**config.mk**
```make
export PLATFORM = asap7
export DESIGN_NAME = store_narrower
export DESIGN_NICKNAME = d
export VERILOG_FILES = /design/src/rtl/store_narrower.sv
export SDC_FILE = /design/constraint.sdc
export NUM_CORES = 1
export LEC_CHECK = 0
export ABC_AREA = 1
export BUFFER_PORTS_ARGS = -buffer_cell BUFx2_ASAP7_75t_R
export CORE_ASPECT_RATIO = 1.1
export CORE_MARGIN = 1.5
export CORE_UTILIZATION = 45
export CORNER = BC
export DETAILED_ROUTE_END_ITERATION = 12
export GPL_TIMING_DRIVEN = 0
export PLACE_DENSITY_LB_ADDON = 0.25
export SLEW_MARGIN = 20
export SYNTH_ARGS = -nofsm -noshare
export SYNTH_HDL_FRONTEND = slang
export SYNTH_SLANG_ARGS = --single-unit
```
**constraint.sdc**
```tcl
# times in ps, capacitances in fF
create_clock -name clk -period 430 [get_ports clk]
set_clock_uncertainty 5 [all_clocks]
set_input_delay 64.5 -clock clk [delete_from_list [all_inputs] [get_ports clk]]
set_output_delay 64.5 -clock clk [all_outputs]
set_load 1 [all_outputs]
```
**src/rtl/store_narrower.sv**
```systemverilog
// Store-path narrower: turns a 32-bit register store into byte, halfword or two-beat word
// transfers on a 16-bit data bus, rejecting misaligned or reserved-size requests.
module store_narrower #(
    parameter int unsigned ADDR_WIDTH = 32
) (
    input  logic                  clk,
    input  logic                  nReset,
    input  logic                  reqValid,
    output logic                  reqReady,
    input  logic [ADDR_WIDTH-1:0] reqAddr,
    input  logic [31:0]           reqData,
    input  logic [1:0]            reqSize,
    output logic                  busValid,
    input  logic                  busReady,
    output logic [ADDR_WIDTH-1:0] busAddr,
    output logic [15:0]           busData,
    output logic [1:0]            busByteEn,
    output logic                  done,
    output logic                  err
);

    typedef enum logic [1:0] {StIdle, StBeat0, StBeat1, StResp} state_e;

    state_e                  state_q, state_d;
    logic                    accept;
    logic                    illegal;
    logic                    illegal_q;
    logic                    word_q;
    logic [15:0]             hi_q;
    logic [ADDR_WIDTH-1:0]   bus_addr_q;
    logic [15:0]             bus_data_q;
    logic [1:0]              bus_be_q;

    assign accept = reqValid & reqReady;

    always_comb begin
        illegal = 1'b0;
        unique case (reqSize)
            2'b00: illegal = 1'b0;
            2'b01: illegal = reqAddr[0];
            2'b10: illegal = |reqAddr[1:0];
            2'b11: illegal = 1'b1;
        endcase
    end

    always_ff @(posedge clk or negedge nReset) begin
        if (!nReset) begin
            state_q <= StIdle;
        end else begin
            state_q <= state_d;
        end
    end

    always_comb begin
        state_d = state_q;
        unique case (state_q)
            StIdle:  if (reqValid) state_d = illegal ? StResp : StBeat0;
            StBeat0: if (busReady) state_d = word_q ? StBeat1 : StResp;
            StBeat1: if (busReady) state_d = StResp;
            StResp:  state_d = StIdle;
        endcase
    end

    always_comb begin
        reqReady  = (state_q == StIdle);
        busValid  = (state_q == StBeat0) || (state_q == StBeat1);
        done      = (state_q == StResp) && !illegal_q;
        err       = (state_q == StResp) && illegal_q;
        busAddr   = bus_addr_q;
        busData   = bus_data_q;
        busByteEn = bus_be_q;
    end

    // Payload is loaded at accept and only advanced on the first word beat's handshake,
    // so it holds steady through any bus stall.
    always_ff @(posedge clk or negedge nReset) begin
        if (!nReset) begin
            illegal_q  <= 1'b0;
            word_q     <= 1'b0;
            hi_q       <= '0;
            bus_addr_q <= '0;
            bus_data_q <= '0;
            bus_be_q   <= '0;
        end else if (accept) begin
            illegal_q <= illegal;
            word_q    <= (reqSize == 2'b10);
            hi_q      <= reqData[31:16];
            if (!illegal) begin
                if (reqSize == 2'b00) begin
                    bus_addr_q <= {reqAddr[ADDR_WIDTH-1:1], 1'b0};
                    bus_data_q <= {2{reqData[7:0]}};
                    bus_be_q   <= reqAddr[0] ? 2'b10 : 2'b01;
                end else begin
                    bus_addr_q <= reqAddr;
                    bus_data_q <= reqData[15:0];
                    bus_be_q   <= 2'b11;
                end
            end
        end else if ((state_q == StBeat0) && busReady && word_q) begin
            bus_addr_q <= bus_addr_q + ADDR_WIDTH'(2);
            bus_data_q <= hi_q;
        end
    end

endmodule
```
**asap7_excerpts/config.mk**
```make
# From asap7/config.mk (excerpt)
# A value set with ?= is a default, which the design's own settings replace.
export DONT_USE_CELLS          = *x1p*_ASAP7* *xp*_ASAP7*
export DONT_USE_CELLS          += SDF* ICG*
export MIN_ROUTING_LAYER       ?= M2
export MIN_CLK_ROUTING_LAYER   ?= M4
export MAX_ROUTING_LAYER       ?= M7
```
**asap7_excerpts/tech.lef**
```lef
# From asap7/lef/asap7_tech_1x_201209.lef (excerpt)
LAYER M1
  TYPE ROUTING ;
  DIRECTION VERTICAL ;
  PITCH 0.036 ;
  WIDTH 0.018 ;
END M1
LAYER M2
  TYPE ROUTING ;
  DIRECTION HORIZONTAL ;
  WIDTH 0.018 ;
  PITCH 0.045 0.036 ;
END M2
LAYER M3
  TYPE ROUTING ;
  DIRECTION VERTICAL ;
  PITCH 0.036 ;
  WIDTH 0.018 ;
END M3
LAYER M4
  TYPE ROUTING ;
  DIRECTION HORIZONTAL ;
  PITCH 0.048 ;
  WIDTH 0.024 ;
END M4
LAYER M5
  TYPE ROUTING ;
  DIRECTION VERTICAL ;
  PITCH 0.048 ;
  WIDTH 0.024 ;
END M5
LAYER M6
  TYPE ROUTING ;
  DIRECTION HORIZONTAL ;
  PITCH 0.064 ;
  WIDTH 0.032 ;
END M6
LAYER M7
  TYPE ROUTING ;
  DIRECTION VERTICAL ;
  PITCH 0.064 ;
  WIDTH 0.032 ;
  TYPE ROUTING ;
  DIRECTION VERTICAL ;
END M7
# From asap7/lef/asap7sc7p5t_28_R_1x_220121a.lef (excerpt)
SITE asap7sc7p5t
  CLASS CORE ;
  SIZE 0.054 BY 0.270 ;
END asap7sc7p5t
```
**asap7_excerpts/setRC.tcl**
```tcl
# From asap7/setRC.tcl (excerpt)
# kohm/um and fF/um, for estimates until the routed wires are extracted.
set_layer_rc -layer M2 -resistance 4.62311E-02 -capacitance 1.84542E-01
set_layer_rc -layer M3 -resistance 3.63251E-02 -capacitance 1.53955E-01
set_layer_rc -layer M4 -resistance 2.03083E-02 -capacitance 1.89434E-01
set_layer_rc -layer M5 -resistance 1.93005E-02 -capacitance 1.71593E-01
set_layer_rc -layer M6 -resistance 1.18619E-02 -capacitance 1.76146E-01
set_layer_rc -layer M7 -resistance 1.25311E-02 -capacitance 1.47030E-01
set_wire_rc -signal -resistance 3.23151E-02 -capacitance 1.73323E-01
set_wire_rc -clock -resistance 5.13971E-02 -capacitance 1.44549E-01
```
**asap7_excerpts/cells.lib**
```liberty
/* Parts of the Liberty data used for synthesis and timing (excerpt, values as in the source). It
   holds, for a selection of cell families, the type with the most total area after synthesis (run
   1). It also covers part of the worst setup path after layout (run 1). Delay tables are given for
   some arcs of that path, cut to the rows and columns near its slews and loads. The other tables
   are samples, cut to their first index points. Units and nominal conditions, the same in each
   file, are given once. Other cells, attributes and tables are omitted. */
/* asap7/lib/NLDM/asap7sc7p5t_AO_RVT_FF_nldm_211120.lib.gz */
library (asap7sc7p5t_AO_RVT_FF_nldm_211120) {
  delay_model : table_lookup;
  capacitive_load_unit (1,ff);
  leakage_power_unit : "1pW";
  time_unit : "1ps";
  voltage_unit : "1V";
  nom_temperature : 0;
  nom_voltage : 0.77;
  operating_conditions (PVT_0P77V_0C) {
    process : 1;
    temperature : 0;
    voltage : 0.77;
  }
  cell (AO21x1_ASAP7_75t_R) {
    area : 0.08748;
    leakage_power () {
      value : 82.0151;
    }
    pin (Y) {
      direction : output;
      function : "(A1 * A2) + (B)";
    }
    pin (A1) {
      direction : input;
      capacitance : 0.620008;
      rise_capacitance : 0.620008;
      fall_capacitance : 0.611597;
    }
    pin (A2) {
      direction : input;
      capacitance : 0.634173;
      rise_capacitance : 0.634173;
      fall_capacitance : 0.634001;
    }
    pin (B) {
      direction : input;
      capacitance : 0.634463;
      rise_capacitance : 0.626818;
      fall_capacitance : 0.634463;
    }
  }
}
/* asap7/lib/NLDM/asap7sc7p5t_INVBUF_RVT_FF_nldm_220122.lib.gz */
library (asap7sc7p5t_INVBUF_RVT_FF_nldm_211120) {
  lu_table_template (delay_template_7x7_x1) {
    variable_1 : input_net_transition;
    variable_2 : total_output_net_capacitance;
  }
  cell (BUFx2_ASAP7_75t_R) {
    area : 0.0729;
    pin (Y) {
      direction : output;
      function : "A";
      timing () {
        related_pin : "A";
        timing_sense : positive_unate;
        timing_type : combinational;
        cell_rise (delay_template_7x7_x1) {
          index_1 ("5, 10, 20, 40");
          index_2 ("1.44, 2.88");
          values ( \
            "12.833, 15.1458", \
            "14.375, 16.6819", \
            "17.1077, 19.4002", \
            "20.8177, 23.184" \
          );
        }
      }
    }
    pin (A) {
      direction : input;
      capacitance : 0.577042;
      rise_capacitance : 0.577042;
      fall_capacitance : 0.576706;
    }
  }
  cell (INVx1_ASAP7_75t_R) {
    area : 0.04374;
    pin (Y) {
      direction : output;
      function : "!A";
      timing () {
        related_pin : "A";
        timing_sense : negative_unate;
        timing_type : combinational;
        cell_fall (delay_template_7x7_x1) {
          index_1 ("20, 40");
          index_2 ("0.72, 1.44, 2.88, 5.76");
          values ( \
            "7.4414, 10.1602, 14.3589, 21.2492", \
            "9.35102, 13.0167, 18.6943, 27.2499" \
          );
        }
      }
    }
    pin (A) {
      direction : input;
      capacitance : 0.683716;
      rise_capacitance : 0.683678;
      fall_capacitance : 0.683716;
    }
  }
}
/* asap7/lib/NLDM/asap7sc7p5t_SIMPLE_RVT_FF_nldm_211120.lib.gz */
library (asap7sc7p5t_SIMPLE_RVT_FF_nldm_250407) {
  lu_table_template (delay_template_7x7) {
    variable_1 : input_net_transition;
    variable_2 : total_output_net_capacitance;
  }
  cell (NAND2x1_ASAP7_75t_R) {
    area : 0.08748;
    pin (Y) {
      direction : output;
      function : "(!A) + (!B)";
      timing () {
        related_pin : "A";
        timing_sense : negative_unate;
        timing_type : combinational;
        cell_rise (delay_template_7x7) {
          index_1 ("20, 40, 80");
          index_2 ("2.88, 5.76");
          values ( \
            "18.764, 26.4519", \
            "24.8797, 33.49", \
            "33.6571, 44.9163" \
          );
        }
      }
    }
    pin (A) {
      direction : input;
      capacitance : 1.07898;
      rise_capacitance : 1.07898;
      fall_capacitance : 1.04531;
    }
    pin (B) {
      direction : input;
      capacitance : 1.08055;
      rise_capacitance : 1.07894;
      fall_capacitance : 1.08055;
    }
  }
  cell (NOR2x1_ASAP7_75t_R) {
    area : 0.08748;
    cell_leakage_power : 45.8729;
    leakage_power () {
      value : 45.8729;
    }
    pin (Y) {
      direction : output;
      function : "(!A * !B)";
      timing () {
        related_pin : "B";
        timing_sense : negative_unate;
        timing_type : combinational;
        cell_rise (delay_template_7x7) {
          index_1 ("5, 10, 20, 40");
          index_2 ("0.72, 1.44");
          values ( \
            "5.97304, 7.93538", \
            "7.35075, 9.4301", \
            "9.11875, 11.9025", \
            "11.4874, 15.1058" \
          );
        }
      }
    }
    pin (A) {
      direction : input;
      capacitance : 1.08944;
      rise_capacitance : 1.05275;
      fall_capacitance : 1.08944;
    }
    pin (B) {
      direction : input;
      capacitance : 1.10419;
      rise_capacitance : 1.10419;
      fall_capacitance : 1.10223;
    }
  }
}
/* asap7/lib/NLDM/asap7sc7p5t_SEQ_RVT_FF_nldm_220123.lib */
library (asap7sc7p5t_SEQ_RVT_FF_nldm_220123) {
  lu_table_template (delay_template_7x7) {
    variable_1 : input_net_transition;
    variable_2 : total_output_net_capacitance;
  }
  power_lut_template (passive_power_template_7x1) {
    variable_1 : input_transition_time;
  }
  cell (DFFASRHQNx1_ASAP7_75t_R) {
    area : 0.37908;
    leakage_power () {
      value : 190.671;
    }
    pin (QN) {
      direction : output;
      function : "IQN";
      timing () {
        related_pin : "CLK";
        timing_sense : non_unate;
        timing_type : rising_edge;
        cell_rise (delay_template_7x7) {
          index_1 ("10, 20, 40");
          index_2 ("1.44, 2.88, 5.76, 11.52");
          values ( \
            "42.001, 47.8334, 57.5094, 74.0094", \
            "44.7092, 50.5411, 60.2201, 76.7139", \
            "48.6359, 54.4694, 64.1477, 80.6348" \
          );
        }
      }
    }
    pin (CLK) {
      direction : input;
      capacitance : 0.503152;
      rise_capacitance : 0.503152;
      fall_capacitance : 0.502958;
      internal_power () {
        when : "(!D * !RESETN * !SETN * !QN)";
        rise_power (passive_power_template_7x1) {
          index_1 ("5, 10");
          values ( \
            "0.3345, 0.32966" \
          );
        }
      }
    }
    pin (D) {
      direction : input;
      capacitance : 0.623429;
      rise_capacitance : 0.623429;
      fall_capacitance : 0.620511;
    }
    pin (RESETN) {
      direction : input;
      capacitance : 0.802909;
      rise_capacitance : 0.802909;
      fall_capacitance : 0.800303;
    }
    pin (SETN) {
      direction : input;
      capacitance : 1.16446;
      rise_capacitance : 1.16211;
      fall_capacitance : 1.16446;
    }
    ff (IQN,IQNN) {
      clear : "!SETN";
      clocked_on : "CLK";
      next_state : "!D";
      preset : "!RESETN";
    }
  }
}
```
## Word level (Yosys, flattened, before mapping)

Cells that the tools add are included.

- Flip-flop bits (word level): 70
- Input port bits: 70
- Output and inout bits: 54
- Word-level logic and storage cells: 50

- Add/subtract/negate cells: 1
- Equality and inequality tests: 10
- Multiplexer cells: 17
- Bitwise operators: 2
- Reduce and logical (&&, ||, !) cells: 13

Operator list:

| operator | number |
|---|---|
| two-way mux 32 bit | 3 |
| two-way mux 16 bit | 4 |
| adder 32 x 2 -> 32 bit (second input constant) | 1 |
| two-way mux 2 bit | 6 |
| equality test 2 bit (second input constant) | 4 |
| != test 2 bit (second input constant) | 4 |
| case mux 2 bit (4 select lines) | 1 |
| equality test 2 x 1 -> 1 bit (second input constant) | 2 |
| logical AND 1 bit | 4 |
| logical NOT 2 bit | 2 |
| case mux 1 bit (4 select lines) | 1 |
| AND reduction 2 bit | 2 |
| AND reduction 3 bit | 1 |
| two-way mux 1 bit | 2 |
| nonzero test 2 bit | 1 |
| OR reduction 2 bit | 1 |
| AND 1 bit | 1 |
| logical NOT 1 bit | 1 |
| logical OR 1 bit | 1 |
| inverter 1 bit | 1 |

## Depth between registers and ports, before layout

Gate-level depths: netlist (run 1).

- Depth in word-level cells: 5
- Mapped depth: 9
- Depth with buffers taken out: 9

## Worst setup path after synthesis (run 1)

OpenSTA, ideal clock, no wires.

- Path kind: input-to-reg
- From: input port reqSize[0]
- To: register bus_addr_q[22] (netlist: busAddr[22])
- Arrival: 192.3 ps
- Slack: 217.6 ps
- Stages: 9
- Buffers on the path: 1
- Cells stage by stage: INVx2 -> NAND2x2 -> NAND2x2 -> NAND3x2 -> NAND2x2 -> INVx4 -> BUFx3 -> NAND2x1 -> OAI21x1

- Word-level cells in the longest chain between the ends: 4

RTL lines:

| what | line | source |
|---|---|---|
| start: declaration | 12 | `input logic [1:0] reqSize,` |
| equality test 2 bit (tied with other cells) | 38 | `unique case (reqSize)` |
| case mux 1 bit (4 select lines) (*) | 38 |  |
| != test 2 bit (no source line) (*) | - |  |
| AND reduction 2 bit (no source line) (*) | - |  |
| end signal: assignment | 90 | `bus_addr_q <= {reqAddr[ADDR_WIDTH-1:1], 1'b0};` |
| end signal: assignment | 94 | `bus_addr_q <= reqAddr;` |
| end signal: assignment | 100 | `bus_addr_q <= bus_addr_q + ADDR_WIDTH'(2);` |
| end: declaration | 30 | `logic [ADDR_WIDTH-1:0] bus_addr_q;` |

Mark *: on every way between the ends. The rest lies on a longest branch, timed or not.
A chain may end at the register's enable or synchronous reset.

## Worst setup path after layout (run 1)

- From: register state_q[0]
- To: output port busValid

- Word-level cells in the longest chain between the ends: 2

RTL lines:

| what | line | source |
|---|---|---|
| start: declaration | 24 | `state_e state_q, state_d;` |
| start signal: assignment | 48 | `state_q <= StIdle;` |
| start signal: assignment | 50 | `state_q <= state_d;` |
| equality test 2 x 1 -> 1 bit or equality test 2 bit (tied branches) | 66 | `busValid = (state_q == StBeat0) \|\| (state_q == StBeat1);` |
| logical OR 1 bit (*) | 66 |  |
| end: declaration | 13 | `output logic busValid,` |

Marks and branches as above.

## Use of the excerpt's cells after synthesis (run 1)

Cells by type:

| cell type | number | area (µm²) |
|---|---|---|
| DFFASRHQNx1 | 70 | 26.536 |
| NOR2x1 | 96 | 8.398 |
| AO21x1 | 75 | 6.561 |
| NAND2x1 | 65 | 5.686 |
| INVx1 | 63 | 2.756 |
| BUFx2 | 16 | 1.166 |
| types not in the excerpt (22) | 154 | 17.146 |
| total | 539 | 68.249 |

## Slew, load and delay along the final worst setup path (run 1)

Extracted parasitics: loads include the wires, and delays are computed at the effective capacitance, not at the whole load.

- Path kind: reg-to-output
- Clock arrival at the launching flip-flop: 47.9 ps

Arcs:

| cell type | arc | edges | input wire delay (ps) | input transition (ps) | load capacitance (fF) | arc delay (ps) | output arrival (ps) |
|---|---|---|---|---|---|---|---|
| DFFASRHQNx1 | CLK -> QN | rise -> rise | 0.0 | 19.1 | 3.54 | 52.3 | 100.2 |
| INVx1 | A -> Y | rise -> fall | 0.4 | 32.0 | 3.15 | 17.6 | 118.2 |
| NAND2x1 | A -> Y | fall -> rise | 0.3 | 22.9 | 3.80 | 22.0 | 140.5 |
| INVx1 | A -> Y | rise -> fall | 0.3 | 30.1 | 1.15 | 10.3 | 151.0 |
| NOR2x1 | B -> Y | fall -> rise | 0.1 | 12.6 | 0.67 | 7.6 | 158.8 |
| BUFx2 | A -> Y | rise -> rise | 0.1 | 10.5 | 1.17 | 14.0 | 172.9 |

- Arrival: 173.0 ps
- Data required time: 360.5 ps
- Slack: 187.5 ps

==> results of run 1 <==
## final timing paths
check | startpoint | end | slack [ps] | cells after the start
max reg2reg | busAddr[1]$_DFFE_PN0P_ | busAddr[24]$_DFFE_PN0P_ | 212 | 7
max | state_q[0]$_DFFE_PN0P_ | busValid | 188 | 5
min reg2reg | busAddr[1]$_DFFE_PN0P_ | busAddr[1]$_DFFE_PN0P_ | 39 | 1
min in group clk | reqData[30] | hi_q[14]$_DFFE_PN0P_ | 20 | 2
min | nReset | busAddr[23]$_DFFE_PN0P_ | 16 | 1
max in group asynchronous | nReset | busData[1]$_DFFE_PN0P_ | 316 | 3
## flip-flops by register name, summed over array words and instances, names as in the netlist
register   cells
busAddr       32
busData       16
hi_q          16
busByteEn      2
state_q        2
illegal_q      1
word_q         1
## cells in the final DEF (no fill, tap or decap)
cell,synthesis,routed
AND2x2,8,8
AND3x1,18,18
AND4x1,2,2
AO21x1,75,75
AO31x2,1,1
AOI211x1,1,1
AOI21x1,20,20
AOI22x1,1,1
BUFx16f,0,2
BUFx2,16,139
BUFx3,7,7
BUFx4,0,9
BUFx4f,2,2
CKINVDCx5p33,0,1
DFFASRHQNx1,70,70
INVx1,63,63
INVx2,2,2
INVx3,0,1
INVx4,1,2
INVx5,0,4
NAND2x1,65,65
NAND2x2,4,4
NAND3x1,7,7
NAND3x2,1,1
NOR2x1,96,96
NOR3x1,1,1
OA21x2,10,10
OAI21x1,51,51
OR2x2,12,12
OR3x1,1,1
OR4x1,1,1
TIEHIx1,1,70
XOR2x2,2,2
## stage by stage
stage          power [mW]  cells  setup WS (ps)  hold slack (ps)
2_1_floorplan        1.13    608            218             37.0
3_3_place_gp         1.32    825            184             38.4
3_5_place_dp         1.33    825            182             39.7
4_1_cts              1.49    841            186             19.6
5_1_grt              1.55    843            180             14.4
6_report             1.49    843            188             16.0
## cell families (layout without fill, tap and decap cells)
family                    Yosys count  after routing
buffers and inverters              91            232
and+or+nand+nor                   216            216
xor gates and xnor gates            2              2
other                               1             70
AOI/OAI and AO/OA                 159            159
DFF                                70             70
## metal layers
| metal | up-vias | GRT usage |
|---|---|---|
| M5 | 0 | 0.0326 |
| M2 | 2911 | 0.188 |
| M3 | 342 | 0.190 |
| M6 | 0 | 0 |
| M4 | 77 | 0.0290 |
| M1 | 2063 | - |
| M7 | - | 0 |
## critical path, stage by stage (launching register included)
cell and delay, ps:
DFFASRHQNx1 52, INVx1 18, NAND2x1 22, INVx1 10, NOR2x1 8, BUFx2 14
## layout make-up
class	count	area share
Sequential cell	70	0.311
Tap cell	94	0.0321
Inverter	66	0.0346
Tie cell	70	0.0358
Timing Repair Buffer	125	0.112
Multi-Input combinational cell	377	0.430
Clock buffer	9	0.0108
Buffer	25	0.0236
Clock inverter	7	0.0104
## power breakdown
group / leakage, nW / switching [mW] / total (mW) / internal (mW)
Clock: 1.22 / 0.107 / 0.170 / 0.0626
Combinational: 31.7 / 0.441 / 0.804 / 0.363
Sequential: 8.01 / 0.112 / 0.516 / 0.404
Total: 40.9 / 0.660 / 1.49 / 0.829
==> summary.txt, run 1 <==
Final layout
  – N_diodes: 0
  – Multi-input logic area: roughly 37 um^2
  – FF/Latch Area: 26.5 um^2
  – P&R area growth vs syn: 25.2%
  – Final core utilization: 0.574
  – # fillers: between 800 and 900
  – NumNets Final: between 800 and 900
  – Final Cell Area: 85.4 um^2
  – Ratio of cells with drive above 1 in the final layout: 0.276

Route
  – Final WL: around 1.7 mm
  – DR vias/cell: 6.40
  – Starting DRT DRC Count: 96
  – DRC: 0
  – WL/cell: roughly 2 um
  – Top layer in use: M5
  – M4 wire length: around 170 um
  – M2 WL: around 600 um
  – Wire length on M3: ~860 um
  – Routed vias: about 5400
  – Final antenna-violating net count: 0
  – Initial DRT Pass Iterations: 2

Setup path
  – CP Data Required Time: ~360 ps
  – Crit Path Category: register to primary output
  – CP max FO: 5
  – Worst setup SP type: register
  – Crit path DAT: around 170 ps
  – Crit end category: primary output

STA
  – Worst Tran Pin Value: 71.8 ps
  – Count of pins over their slew limit: 0
  – Slew headroom: 0.775
  – Post-route setup TNS: 0 ps
  – Final setup violating endpoints: 0
  – Final period utilization: 0.564
  – Fmax: approximately 4.1 GHz
  – Minimum clock period: approximately 240 ps
  – RSZ-0062 raised after global routing: false
  – Final Hold Viols: 0

Outcome
  – Status: complete, no violations

CTS
  – Post-cts hold buffer count: 0
  – CTS tree: done
  – Reg clk slew, reported paths: around 22 ps
  – Total CTS buffers: 9
  – Skew-Pair Late Insertion Delay: between 40 and 50 ps
  – CTS resizes: 0
  – Root buf cell: BUFx4
  – H-tree levels: 3
  – Clk buf depth: 2
  – Clk sinks: 70
  – Postcts setup bufs: 0

GRT
  – Global-route wire length before repair: about 2.7 mm
  – GRT Util Overall: 0.0903
  – Number of global-route vias before repair: roughly 5300
  – Largest net degree at the start of global routing: between 70 and 80
  – GRT overflow: 0

Synth
  – Register bit total from synthesis: 70
  – Post-synthesis sequential area ratio: 0.389
  – Share of the synthesized area in the top cell type: 0.389
  – Simple-Gate Fraction of Synth Area: 0.292
  – Area share of fa/ha/maj cells after synthesis: 0
  – Post-Syn Area per Cell: 0.127 um^2
  – Cell with the most instances after synthesis: NOR2x1
  – Compound-cell area share of the yosys netlist: 0.241
  – Post-synthesis instance total: ~540
  – Synth cell count leaders: NOR2x1, AO21x1, DFFASRHQNx1, NAND2x1, INVx1
  – Synth top area cells: DFFASRHQNx1, NOR2x1, AO21x1
  – Mapped Area: a little under 70 um^2
  – Synth async-reset ratio: 1.00
  – Leading area contributor after synthesis: DFFASRHQNx1
  – Largest family of logic cells by synthesized area: simple AND/OR/NAND/NOR gates
  – Synth Flop Type: DFFASRHQNx1
  – XOR/XNOR Fraction of Synth Area: 0.00470
  – Distinct cells, synth: 28
  – Yosys warns: 1

Pwr
  – VDD IR max: approximately 3500 uV
  – Pwr dens: between 15000 and 20000 nW/um^2
  – Leakage: ~41 nW

Place
  – IO buf count: ~120
  – GP Congestion: approximately 0.56
  – Placed Area: 83.0 um^2
  – Dpl hpwl: between 1 and 1.5 mm

Floorplan
  – Die Wd: 14.7 um
  – Starting Density: 0.459
  – Core area: 149 um^2
  – Die area: around 230 um^2
  – Die height: around 16 um
  – # IOs: about 120
  – Core Rows: between 40 and 50

Worst hold path
  – Hold crit path type: primary input to asynchronous set/reset pin

Flow run
  – # Max-Cap Violations: 0
No activity file was read; power rests on OpenSTA's default activity.
==> run 2: changes to the inputs <==
- clock period: 430 -> 240 ps (I/O delays scaled with it)
==> run 2 against run 1 <==
Net effect:
- clock power is 79% higher
- via count is 3.5% higher
- first-iteration DRC count is 19% lower
- non-clock buffer count is 36 higher
- register-to-register slack worse by 190 ps
- sequential cell count stayed put
==> summary.txt, run 2 (synthesis gave the netlist of run 1 again) <==
Outcome
  – Status: complete, no violations

GRT
  – Largest net degree at the start of global routing: 71 (unchanged)
  – GRT Util Overall: 0.0918 (+0.00147)
  – GRT overflow: 0 (unchanged)
  – Number of global-route vias before repair: 5450 (+3.5%)
  – Global-route wire length before repair: 2.71 mm (+2.1%)

Setup path
  – Slack of the worst reg-to-reg path: 22 ps (-190 ps)
  – RR Startpoint: busAddr[1]$_DFFE_PN0P_
  – Crit Path Category: register to register
  – CP max FO: 6 (+1)
  – Worst setup SP type: register
  – R2r worst-path depth: 7 (unchanged)
  – Crit end category: register
  – Crit path DAT: 249 ps (+76 ps)
  – R2r endpoint: busAddr[24]$_DFFE_PN0P_
  – CP Data Required Time: 270 ps (-90 ps)

Place
  – Dpl hpwl: 1.36 mm (unchanged)
  – Pre-CTS setup slack: 20.1 ps (-161 ps)
  – GP Congestion: 0.563 (unchanged)
  – IO buf count: 123 (unchanged)
  – Placed Area: 83.0 um^2 (unchanged)

Pwr
  – Sw Share: 0.442 (-0.000731)
  – Pwr dens: 30500 nW/um^2 (+75%)
  – Total power: 2.68 mW (+80%)
  – Leakage: 42.5 nW (+3.8%)
  – Int Pwr: 1.50 mW (+80%)
  – VDD IR max: 6340 uV (+80%)
  – Flop pwr share: 0.345 (about the same)
  – Sw Pwr: 1.19 mW (+80%)
  – Clock share of power: 0.114 (about the same)
  – Combinational share of power: 0.541 (about the same)

Floorplan
  – Die Wd: 14.7 um (unchanged)
  – Die height: 15.9 um (unchanged)
  – Starting Density: 0.459 (unchanged)
  – # IOs: 124 (unchanged)
  – Die area: 235 um^2 (unchanged)
  – Core Rows: 47 (unchanged)
  – Core area: 149 um^2 (unchanged)

Route
  – DRC: 0 (unchanged)
  – Routed vias: 5583 (+3.5%)
  – Final WL: 1.74 mm (+1.6%)
  – Final antenna-violating net count: 0 (unchanged)
  – WL/cell: 1.98 um (-2.5%)
  – Starting DRT DRC Count: 78 (-19%)
  – DR vias/cell: 6.35 (-0.72%)
  – Initial DRT Pass Iterations: 4 (+2)

STA
  – Count of pins over their slew limit: 0 (unchanged)
  – Fmax: about 4.6 GHz
  – Post-route setup TNS: 0 ps (unchanged)
  – Slew headroom: 0.797 (+0.0212)
  – Final Hold Viols: 0 (unchanged)
  – Final setup violating endpoints: 0 (unchanged)
  – Minimum clock period: between 200 and 250 ps
  – Worst Tran Pin Value: 65.1 ps (-6.77 ps)
  – Final period utilization: 0.909
  – RSZ-0062 raised after global routing: false
  – WHS: 4.34 ps (-11.7 ps)
  – Post-route setup slack: 21.7 ps (-166 ps)

Final layout
  – NumNets Final: 850 (+4.4%)
  – N_diodes: 0 (unchanged)
  – Commonest non-fill, non-tap cells in the layout: BUFx2, NOR2x1, AO21x1
  – Final Cell Area: 88.0 um^2 (+3.1%)
  – Ratio of cells with drive above 1 in the final layout: 0.310 (+0.0332)
  – Most common cell after layout, fill and taps aside: BUFx2
  – P&R area growth vs syn: 29.0%
  – Max reg flops: 32 (unchanged)

CTS
  – Skew-Pair Late Insertion Delay: 49 ps (about the same)
  – Postcts setup bufs: 0 (unchanged)
  – Clk buf depth: 2 (unchanged)
  – CTS tree: done
  – Reg clk slew, reported paths: 20 ps (-2 ps)
  – Clk sinks: 70 (unchanged)
  – H-tree levels: 3 (unchanged)
  – Root buf cell: BUFx4
  – Total CTS buffers: 9 (unchanged)

Worst hold path
  – Hold Path End: busAddr[14]$_DFFE_PN0P_
  – WHS Path Cells: 4
  – Hold crit path type: primary input to register
  – Startpoint of the worst hold path: reqAddr[14]

Flow run
  – # Max-Cap Violations: 0 (unchanged)
[run 2: power groups by stage]
stage / clock network, mW / registers (mW) / logic, mW
after global routing: 0.320 / 0.937 / 1.53
after detailed placement: 0 / 0.938 / 1.44
after CTS: 0.307 / 0.926 / 1.46
final: 0.305 / 0.925 / 1.45
after floorplan: 0 / 0.910 / 1.11
after global placement: 0 / 0.935 / 1.42
[run 2: how the worst max path moves through the flow]
| stage | start | slack [ps] | cells past startpoint | to |
|---|---|---|---|---|
| 2_1_floorplan | busAddr[1]$_DFFE_PN0P_ | 43 | 7 | busAddr[24]$_DFFE_PN0P_ |
| 3_3_place_gp | reqSize[0] | 22 | 10 | busAddr[26]$_DFFE_PN0P_ |
| 3_5_place_dp | reqSize[0] | 20 | 10 | busAddr[26]$_DFFE_PN0P_ |
| 4_1_cts | busAddr[1]$_DFFE_PN0P_ | 21 | 7 | busAddr[24]$_DFFE_PN0P_ |
| 5_1_grt | busAddr[1]$_DFFE_PN0P_ | 15 | 7 | busAddr[24]$_DFFE_PN0P_ |
| 6_report | busAddr[1]$_DFFE_PN0P_ | 22 | 7 | busAddr[24]$_DFFE_PN0P_ |
[run 2: routing by layer]
metal	global-route usage	up-vias	wire [um]
M7	0	-	0
M6	0	0	0
M5	0.0322	0	83
M4	0.0269	79	166
M3	0.194	356	879
M2	0.193	3013	608
M1	-	2135	-
[run 2: metrics by stage]
step            util  instances
2_1_floorplan      -        608
3_3_place_gp   0.558        825
3_5_place_dp   0.558        825
4_1_cts        0.586        874
5_1_grt        0.592        879
6_report       0.592        879
[run 2: worst max-delay path, cell delays in order, from the launching register on]
cell and delay, ps:
DFFASRHQNx1 51, NOR2x1 23, NAND2x2 22, NOR2x1 32
NAND2x1 32, OR2x2 21, AOI21x1 8, OAI21x1 10
[run 2: area by class of cell]
type,count,area (um^2)
Clock buffer,9,0.919
Fill cell,885,60.7
Inverter,66,2.96
Clock inverter,7,0.889
Multi-Input combinational cell,377,36.7
Tap cell,94,2.74
Tie cell,70,3.06
Timing Repair Buffer,161,12.2
Buffer,25,2.01
Sequential cell,70,26.5
[run 2: what timing repair did]
item	CTS	global route
resized for setup	0	0
hold buffers	33	3
endpoints found under the hold margin	33	17
endpoints found under the setup margin	0	0
==> run 3: changes to the inputs <==
==> constraint.sdc (replaced) <==
# times in ps, capacitances in fF
create_clock -name clk -period 240 [get_ports clk]
set_clock_uncertainty 5 [all_clocks]
set_input_delay 0 -clock clk [delete_from_list [all_inputs] [get_ports clk]]
set_output_delay 0 -clock clk [all_outputs]
set_load 1 [all_outputs]
==> run 3 against run 2 <==
Net effect:
- hold slack got worse by 3.1 ps
- die area did not move
- sequential share of layout area fell by 4.3 points
- sequential power barely moved
- critical path depth rose by 2
- via count rose by 17%
- combinational power rose by 21%
- maximum frequency fell by 7.2%
- power rose by 12%
- critical endpoint is now busAddr[16]$_DFFE_PN0P_
==> summary.txt, run 3 (synthesis gave the netlist of run 1 again) <==
Outcome
  – Status: complete, no violations

Worst hold path
  – Hold Path End: busByteEn[1]$_DFFE_PN0P_
  – Hold crit path type: primary input to register
  – WHS Path Cells: 5 (+1)
  – Startpoint of the worst hold path: reqSize[0]

GRT
  – Number of global-route vias before repair: 6269 (+15%)
  – Global-route wire length before repair: 2.96 mm (+9.3%)
  – Largest net degree at the start of global routing: 71 (unchanged)
  – GRT Util Overall: 0.0993 (+0.00759)
  – GRT overflow: 0 (unchanged)

Route
  – Starting DRT DRC Count: 115 (+47%)
  – WL/cell: 1.86 um (-5.9%)
  – Final WL: 2.01 mm (+16%)
  – DR vias/cell: 6.03 (-5.0%)
  – DRC: 0 (unchanged)
  – Initial DRT Pass Iterations: 4 (unchanged)
  – Final antenna-violating net count: 0 (unchanged)
  – Routed vias: 6522 (+17%)

Floorplan
  – Core area: 149 um^2 (unchanged)
  – Die area: 235 um^2 (unchanged)
  – Die Wd: 14.7 um (unchanged)
  – # IOs: 124 (unchanged)
  – Core Rows: 47 (unchanged)
  – Starting Density: 0.459 (unchanged)
  – Die height: 15.9 um (unchanged)

Final layout
  – N_diodes: 0 (unchanged)
  – Max reg flops: 32 (unchanged)
  – Non-Filler Instances: 1081 (+23%)
  – # fillers: 815 (-7.9%)
  – P&R area growth vs syn: 50.7%
  – NumNets Final: 1052 (+24%)
  – Commonest non-fill, non-tap cells in the layout: BUFx2, NOR2x1, AO21x1
  – Most common cell after layout, fill and taps aside: BUFx2
  – Multi-input logic area: 36.7 um^2 (unchanged)
  – Ratio of cells with drive above 1 in the final layout: 0.451 (+0.141)
  – FF/Latch Area: 26.5 um^2 (unchanged)

CTS
  – Total CTS buffers: 9 (unchanged)
  – Root buf cell: BUFx4
  – Clk sinks: 70 (unchanged)
  – CTS tree: done
  – Reg clk slew, reported paths: 21 ps (about the same)
  – Clk buf depth: 2 (unchanged)
  – H-tree levels: 3 (unchanged)
  – Skew-Pair Late Insertion Delay: 49 ps (about the same)

Place
  – IO buf count: 123 (unchanged)
  – Placed instance count: 825 (unchanged)
  – GP Congestion: 0.563 (unchanged)
  – Dpl hpwl: 1.36 mm (unchanged)

STA
  – Final Hold Viols: 0 (unchanged)
  – Final setup violating endpoints: 0 (unchanged)
  – Minimum clock period: 235 ps (+17.0 ps)
  – Worst Tran Pin Value: 78.6 ps (+13.5 ps)
  – Fmax: 4.25 GHz (-7.2%)
  – Final period utilization: 0.980 (+0.0707)
  – Post-route setup TNS: 0 ps (unchanged)
  – Slew headroom: 0.754 (-0.0423)
  – Count of pins over their slew limit: 0 (unchanged)

Setup path
  – Slowest stage delay, CP: 55 ps (+4 ps)
  – RR Startpoint: busAddr[6]$_DFFE_PN0P_
  – Crit end category: register
  – Crit path DAT: 266 ps (+17 ps)
  – R2r worst-path depth: 9 (+2)
  – Crit Path Category: register to register
  – Worst setup SP type: register
  – Slack of the worst reg-to-reg path: 5 ps (-17 ps)
  – CP cell instances: NOR2x1 -> NAND2x1 -> NOR2x1 -> AND2x2 -> NAND3x1 -> OAI21x1 -> BUFx2 -> AOI21x1 -> BUFx2
  – CP max FO: 6 (unchanged)
  – R2r endpoint: busAddr[16]$_DFFE_PN0P_
  – CP max stage cell: DFFASRHQNx1
  – CP Data Required Time: 270 ps (about the same)

Pwr
  – Pwr dens: 29100 nW/um^2 (-4.5%)
  – VDD IR max: 6950 uV (+9.6%)
  – Leakage: 52.6 nW (+24%)

Flow run
  – # Max-Cap Violations: 0 (unchanged)
## run 3: where the power goes
| group | internal [mW] | total (mW) | switching [mW] |
|---|---|---|---|
| clock network | 0.112 | 0.306 | 0.194 |
| registers | 0.724 | 0.924 | 0.200 |
| logic | 0.879 | 1.76 | 0.884 |
## run 3: cell type report
class | count | area share
clock inverters | 7 | 0.00865
well taps | 94 | 0.0267
clock buffers | 9 | 0.00893
inverters | 66 | 0.0288
plain buffers | 25 | 0.0201
tie cells | 70 | 0.0298
multi-input cells | 377 | 0.357
flip-flops and latches | 70 | 0.258
repair buffers | 363 | 0.262
## run 3: layer usage
layer	part of all wire	track usage	vias to the layer above	wire (um)
M7	0	0	-	0
M1	-	-	2539	-
M2	0.32	0.200	3500	642
M6	0	0	0	0
M3	0.55	0.221	404	1100
M5	0.039	0.0303	0	78
M4	0.092	0.0283	79	186
## run 3: per-stage QoR
stage	setup slack, ps	power (mW)	utilization	area [um^2]	hold WS, ps
after global routing	-0.0356	3.10	0.692	103	0.539
after CTS	3.87	2.92	0.653	97.2	-28.1
after detailed placement	24.6	2.38	0.558	83.0	9.95
after floorplan	43.1	2.02	-	71.3	-21.9
after global placement	27.0	2.36	0.558	83.0	9.79
final	4.75	2.99	0.692	103	1.26
## run 3: how the worst max path moves through the flow
stage / to / cells after the start / slack, ps / startpoint
detailed placement: busAddr[24]$_DFFE_PN0P_ / 7 / 25 / busAddr[1]$_DFFE_PN0P_
global placement: busAddr[24]$_DFFE_PN0P_ / 7 / 27 / busAddr[1]$_DFFE_PN0P_
CTS: busAddr[16]$_DFFE_PN0P_ / 10 / 4 / state_q[0]$_DFFE_PN0P_
floorplan: busAddr[24]$_DFFE_PN0P_ / 7 / 43 / busAddr[1]$_DFFE_PN0P_
finish: busAddr[16]$_DFFE_PN0P_ / 9 / 5 / busAddr[6]$_DFFE_PN0P_
global route: word_q$_DFFE_PN0P_ / 8 / -0.04 / state_q[1]$_DFFE_PN0P_
## run 3: what timing repair did
action | CTS | global route
endpoints found under the hold margin | 77 | 111
endpoints found under the setup margin | 0 | 13
hold buffers | 170 | 64
setup buffers | 0 | 4
gates resized for setup | 0 | 3
## run 3: critical path: cells and delay by family (launching register included)
kind	cells	cell delay (ps)
flops	1	55
simple gates	5	111
compound gates	2	18
buf+inv	2	29
